$ cat config.mk
export PLATFORM = ihp-sg13g2
export DESIGN_NAME = verificador_paridade_serial
export DESIGN_NICKNAME = d
export VERILOG_FILES = /design/src/rtl/verificador_paridade_serial.sv
export SDC_FILE = /design/constraint.sdc
export NUM_CORES = 1
export LEC_CHECK = 0
export ABC_AREA = 1
export BUFFER_PORTS_ARGS = -buffer_cell sg13g2_buf_4
export CORE_AREA = 17 17 80 83
export DETAILED_ROUTE_END_ITERATION = 8
export DIE_AREA = 0 0 97 100
export PLACE_DENSITY = 0.55
export SETUP_SLACK_MARGIN = 0.05
export SLEW_MARGIN = 30
export SYNTH_ARGS = -nofsm -noshare
export SYNTH_HDL_FRONTEND = slang
export SYNTH_SLANG_ARGS = --single-unit
$ cat constraint.sdc
create_clock -name clk -period 0.96 [get_ports clk]
set_input_delay 0.144 -clock clk [delete_from_list [all_inputs] [get_ports clk]]
set_output_delay 0.144 -clock clk [all_outputs]
set_load 0.01 [all_outputs]
$ cat src/rtl/verificador_paridade_serial.sv
// Even-parity serial receiver: reassembles a DATA_W-bit LSB-first frame plus a parity bit.
// out_valid is registered on the edge that samples the parity bit; no backpressure. Optional err_cnt: PARIDADE_ERR_COUNT_EN.
module verificador_paridade_serial #(
    parameter int DATA_W = 3
) (
    input  logic              clk,
    input  logic              rst_n,
    input  logic              in_valid,
    input  logic              in_bit,
    input  logic              sof,
    output logic [DATA_W-1:0] data_out,
    output logic              out_valid,
    output logic              par_err,
    output logic              busy
`ifdef PARIDADE_ERR_COUNT_EN
    ,
    output logic [7:0]        err_cnt
`endif
);

    localparam int CW = $clog2(DATA_W + 1);

    typedef enum logic [1:0] {IDLE, DADOS, PARIDADE} state_t;

    state_t            state_q, state_d;
    logic [CW-1:0]     cnt_q, cnt_d;
    logic [DATA_W-1:0] shift_q, shift_d;
    logic [DATA_W-1:0] data_q, data_d;
    logic              par_q, par_d;
    logic              err_q, err_d;
    logic              vld_q, vld_d;
`ifdef PARIDADE_ERR_COUNT_EN
    logic [7:0]        ecnt_q, ecnt_d;
`endif

    always_comb begin
        state_d = state_q;
        cnt_d   = cnt_q;
        shift_d = shift_q;
        data_d  = data_q;
        par_d   = par_q;
        err_d   = err_q;
        vld_d   = 1'b0;
`ifdef PARIDADE_ERR_COUNT_EN
        ecnt_d  = ecnt_q;
`endif
        if (in_valid) begin
            if (sof) begin
                // sof always restarts, silently dropping any frame in progress
                shift_d    = '0;
                shift_d[0] = in_bit;
                par_d      = in_bit;
                cnt_d      = CW'(1);
                state_d    = (DATA_W == 1) ? PARIDADE : DADOS;
            end else begin
                case (state_q)
                    DADOS: begin
                        shift_d[cnt_q] = in_bit;
                        par_d          = par_q ^ in_bit;
                        cnt_d          = cnt_q + CW'(1);
                        if (cnt_q == CW'(DATA_W - 1)) begin
                            state_d = PARIDADE;
                        end
                    end
                    PARIDADE: begin
                        data_d  = shift_q;
                        err_d   = par_q ^ in_bit;
                        vld_d   = 1'b1;
                        cnt_d   = '0;
                        state_d = IDLE;
`ifdef PARIDADE_ERR_COUNT_EN
                        if ((par_q ^ in_bit) && (ecnt_q != 8'hFF)) begin
                            ecnt_d = ecnt_q + 8'd1;
                        end
`endif
                    end
                    default: ;
                endcase
            end
        end
    end

    always_ff @(posedge clk or negedge rst_n) begin
        if (!rst_n) begin
            state_q <= IDLE;
            cnt_q   <= '0;
            shift_q <= '0;
            data_q  <= '0;
            par_q   <= 1'b0;
            err_q   <= 1'b0;
            vld_q   <= 1'b0;
`ifdef PARIDADE_ERR_COUNT_EN
            ecnt_q  <= 8'd0;
`endif
        end else begin
            state_q <= state_d;
            cnt_q   <= cnt_d;
            shift_q <= shift_d;
            data_q  <= data_d;
            par_q   <= par_d;
            err_q   <= err_d;
            vld_q   <= vld_d;
`ifdef PARIDADE_ERR_COUNT_EN
            ecnt_q  <= ecnt_d;
`endif
        end
    end

    assign data_out  = data_q;
    assign out_valid = vld_q;
    assign par_err   = err_q;
    assign busy      = (state_q != IDLE);
`ifdef PARIDADE_ERR_COUNT_EN
    assign err_cnt   = ecnt_q;
`endif

endmodule

## After elaboration in Yosys (flattened, before gate mapping)

Cells that the tools add are included.

- Register bits after elaboration: 13
- Input port bits: 5
- Output and inout bits: 6
- Logic and storage cells: 39

- Add/sub/neg operators: 1
- Magnitude comparators: 2
- Equal/unequal tests: 4
- Mux-type cells: 15
- Bitwise logic cells: 2
- Reductions and logical operators: 8

Operators with widths:

| cell | number |
|---|---|
| one-hot mux 2 bit (2 select lines) | 2 |
| 2-to-1 mux 1 bit | 6 |
| 2-to-1 mux 2 bit | 3 |
| 2-to-1 mux 3 bit | 2 |
| AND reduction 3 bit | 2 |
| == test 2 bit, second input constant | 2 |
| AND reduction 2 bit | 2 |
| nonzero test 2 bit | 2 |
| bitwise mux 3 bit | 1 |
| < comparator 2 x 3 -> 1 bit, second input constant | 1 |
| != test 3 bit, second input constant | 1 |
| nonzero test 3 bit | 1 |
| adder 2 x 1 -> 2 bit, second input constant | 1 |
| demux 1 bit (select 2 bit) | 1 |
| == test 2 x 1 -> 1 bit, second input constant | 1 |
| >= comparator 2 x 1 -> 1 bit, second input constant | 1 |
| logical AND 1 bit | 1 |
| inverter 1 bit | 1 |
| XOR 1 bit | 1 |

## Logic depth before layout (Yosys ltp)

- Depth after elaboration: 7
- Depth in mapped cells: 6
- Depth with buffers taken out: 6

## Worst setup path after synthesis

Ideal clock, no wire load.

- Kind: flip-flop to flip-flop
- Start: reg state_q[1]
- End: reg state_q[1]
- Setup time: 0.119 ns
- Data arrival time: 0.608 ns
- Required time: 0.841 ns
- Path slack: 0.233 ns
- Cell stages (with the launch flop): 7
- Path buffers: 0
- Clock period less this slack: 0.727 ns
- Cell sequence: dfrbpq_1 > inv_4 > nand3_1 > nand3_1 > nand2_2 > nand2_1 > nand2_1

- Longest elaborated chain between the ends: 3
- Elaborated cells between the ends (all ways): 7
- Those cells by class: eq/ne (3); mux (2); reduce/logical (2)

RTL lines:

| element | RTL line | text |
|---|---|---|
| from (decl) | 25 | `state_t state_q, state_d;` |
| from (signal assigned) | 96 | `state_q <= state_d;` |
| == test 2 x 1 -> 1 bit / == test 2 bit (equally long branches) | 56 | `case (state_q)` |
| != test 3 bit (no line), or another cell as far along | n/a |  |
| AND reduction 3 bit (no line) / 2-to-1 mux 2 bit (equally long branches) | n/a |  |

Parallel ways exist; a longest one is shown, timed or not.
A chain may end at the register's enable or synchronous reset.

## Final worst setup path

- Start: reg state_q[1]
- End: reg data_q[2] (netlist: data_out[2])

- Longest elaborated chain between the ends: 2

RTL lines:

| element | RTL line | text |
|---|---|---|
| == test 2 bit | 56 |  |
| AND reduction 3 bit (no line) | n/a |  |
| to (signal assigned) | 99 | `data_q <= data_d;` |
| to (decl) | 28 | `logic [DATA_W-1:0] data_q, data_d;` |

No other way between the ends.

==> impl_metrics.csv <==
group,metric,value,unit
status,status,"complete, no violations",
global_route,track_usage,3.05,%
sta,min_period_over_period,86.0,%
route,wl_per_cell,21.7,um
sta,setup_viol,0,
floorplanning,die_x,97,um
yosys,synth_area,1120,sq um
yosys,synth_cell_types,16,
clocking,ctsHoldBuffers,0,
sta,slew_headroom,94.7,%
clocking,cts_root_buf,"buf_2",
worst_setup_path,start_kind,"flop",
yosys,syn_area_per_cell,16.5,sq um
worst_setup_path,worstPathArrival,0.89,ns
sta,rsz0062_at_grt,"yes",
yosys,synth_cells,68,
yosys,yosysWarnings,1,
route,finalWirelength,1.83,mm
clocking,clock_latency,0.18,ns
global_route,grt_overflow,0,
pwr,p_total,1760,uW
sta,fmax,1210,MHz
clocking,h-tree-depth,1,
pwr,powerDensity,1330,nW/um^2
yosys,yosysSeqAreaShare,56.8,%
place,portBuffers,10,
pwr,leakagePower,0.159,uW
worst_setup_path,path_class,"flop to flop",
finish,n_antenna_cell,0,
clocking,cts.clk_slew.worst_paths,0.08,ns
clocking,clockBufferDepth,2,
sta,post-route-min-period,0.826,ns
sta,hold_violations,0,
pwr,peakVddDrop,0.00395,V
place,gp_congestion,0.476,
route,post_drt_via_cell_ratio,5.54,
clocking,cts_buffers,3,
finish,area_growth,17.8,%
floorplanning,dieArea,9700,sq um
worst_setup_path,crit_path_end_kind,"flop",
floorplanning,die_y,100,um
worst_setup_path,required,1.02,ns
sta,tns,0,ns
route,num_vias,465,
global_route,grt_max_degree,9,
finish,drive_gt1_share,26.2,%
place,dpl.hpwl,1.38,mm
global_route,antenna_found_initial,0,
run,cap_violations,0,
route,detailedRoute.firstIterationViolations,19,
global_route,grt_pass1_wl,3.06,mm
worst_setup_path,crit_chain,"inv_4 > nor2_2 > nand3_1 > buf_2 > mux2_1",
clocking,cts_tree,"built",
sta,drv_fanout,0,
clocking,cts.sinks,13,
route,drt_pre_antenna_iters,5,
worst_setup_path,worstPathMaxFanout,7,
sta,tightestPinTransition,0.133,ns
floorplanning,taps,0,
finish,fillers,253,
global_route,first_global_vias,517,
min_path,hp-class,"input pin to flop",
sta,skew,0.0111,ns
yosys,synth_fp_nets,73,
floorplanning,core.rowCount,16,
floorplanning,ios,11,
floorplanning,core,3770,sq um
finish,nets,90,
floorplanning,start_util,29.7,%
sta,final-max-slew-violation-count,0,
worst_setup_path,slowest_delay,0.25,ns
route,drcViolationCount,0,
yosys,ys_ff_latch,13,
route,drtAntennaViolNets,0,
worst_setup_path,crit_slowest_cell,"dfrbpq_1",
[synthesized netlist by cell type]
master | number | share of area (%)
a21oi_1 | 2 | 1.6
buf_4 | 1 | 1.3
dfrbpq_1 | 13 | 57
inv_1 | 5 | 2.4
inv_2 | 1 | 0.65
inv_4 | 1 | 0.97
mux2_1 | 2 | 3.2
nand2_1 | 17 | 11
nand2_2 | 2 | 1.9
nand3_1 | 6 | 4.9
nand4_1 | 2 | 1.9
nor2_1 | 5 | 3.2
nor2_2 | 1 | 0.97
o21ai_1 | 8 | 6.5
xnor2_1 | 1 | 1.3
xor2_1 | 1 | 1.3
[cell families after synthesis]
family,synth area share [%]
XOR/XNOR,2.59
multiplexers,3.24
AND/OR/NAND/NOR,23.9
flip-flops,56.8
AO/OA/AOI/OAI,8.09
buffers and inverters,5.34
[sequential cells by signal, summed over array words and instances (netlist names)]
| register | flops |
|---|---|
| cnt_q | 2 |
| par_err | 1 |
| data_out | 3 |
| par_q | 1 |
| shift_q | 3 |
| out_valid | 1 |
| state_q | 2 |
[cells in the final DEF (no fill, tap or decap)]
cell type / synthesis / layout
o21ai_1: 8 / 8
inv_1: 5 / 6
nand4_1: 2 / 2
mux2_1: 2 / 2
dfrbpq_1: 13 / 13
nand2_2: 2 / 3
nor2_2: 1 / 1
nand3_1: 6 / 6
a21oi_1: 2 / 2
xor2_1: 1 / 1
inv_2: 1 / 1
xnor2_1: 1 / 1
buf_4: 1 / 11
inv_4: 1 / 1
buf_2: 0 / 5
nor2_1: 5 / 5
nand2_1: 17 / 16
[metrics by stage]
| step | worst slack, ns | hold slack (ns) | cells | instance area (sq um) | util (%) |
|---|---|---|---|---|---|
| 6_report | 0.134 | 0.148 | 84 | 1320 | 35.0 |
| 5_1_grt | 0.0308 | 0.138 | 84 | 1320 | 35.0 |
| 4_1_cts | 0.0951 | 0.142 | 83 | 1300 | 34.5 |
| 3_5_place_dp | 0.139 | 0.289 | 79 | 1270 | 33.6 |
| 3_3_place_gp | 0.152 | 0.286 | 79 | 1270 | 33.6 |
| 2_1_floorplan | 0.233 | 0.241 | 68 | 1120 | - |
[layout make-up]
type	count	area [sq um]	share of cell area, %
clock buffer	3	27.2	2.06
clock inverter	1	5.44	0.412
inverter	7	45.4	3.43
multi-input combinational	47	428	32.4
sequential	13	637	48.2
timing repair buffer	13	178	13.5
[worst max-delay path, delay by kind of cell (launching register included)]
| family | cells | cell delay, ns |
|---|---|---|
| flops | 1 | 0.25 |
| buf+inv | 2 | 0.16 |
| simple gates | 2 | 0.15 |
| mux | 1 | 0.14 |
[worst paths after layout]
kind	startpoint	cells past startpoint	slack [ns]	to
min in group asynchronous	rst_n	1	0.16	state_q[1]$_DFFE_PN0P_
worst min-delay path	in_bit	3	0.15	shift_q[0]$_DFFE_PN0P_
worst min register to register	shift_q[1]$_DFFE_PN0P_	2	0.31	shift_q[1]$_DFFE_PN0P_
worst max register to register	state_q[1]$_DFFE_PN0P_	5	0.13	data_out[2]$_DFFE_PN0P_
max in group asynchronous	rst_n	2	0.59	out_valid$_DFF_PN0_
worst max-delay path	state_q[1]$_DFFE_PN0P_	5	0.13	data_out[2]$_DFFE_PN0P_
[per-layer routing]
layer | vias up | GRT usage (%) | wire, um
Metal2 | 199 | 7.41 | 939
Metal1 | 264 | - | -
Metal4 | 0 | 0 | 7
Metal3 | 2 | 5.13 | 880
Metal5 | - | 0 | 0
[power by group]
group | internal [uW] | total [uW] | switching [uW]
clock network | 66.2 | 180 | 114
logic | 231 | 465 | 234
registers | 1020 | 1120 | 96.3
total | 1320 | 1760 | 444
[what timing repair did]
item | 4_1_cts | 5_1_grt
setup buffers | 0 | 1
setup endpoints to repair | 0 | 9
gates resized for setup | 0 | 2
Power figures use the tool's default switching activity.
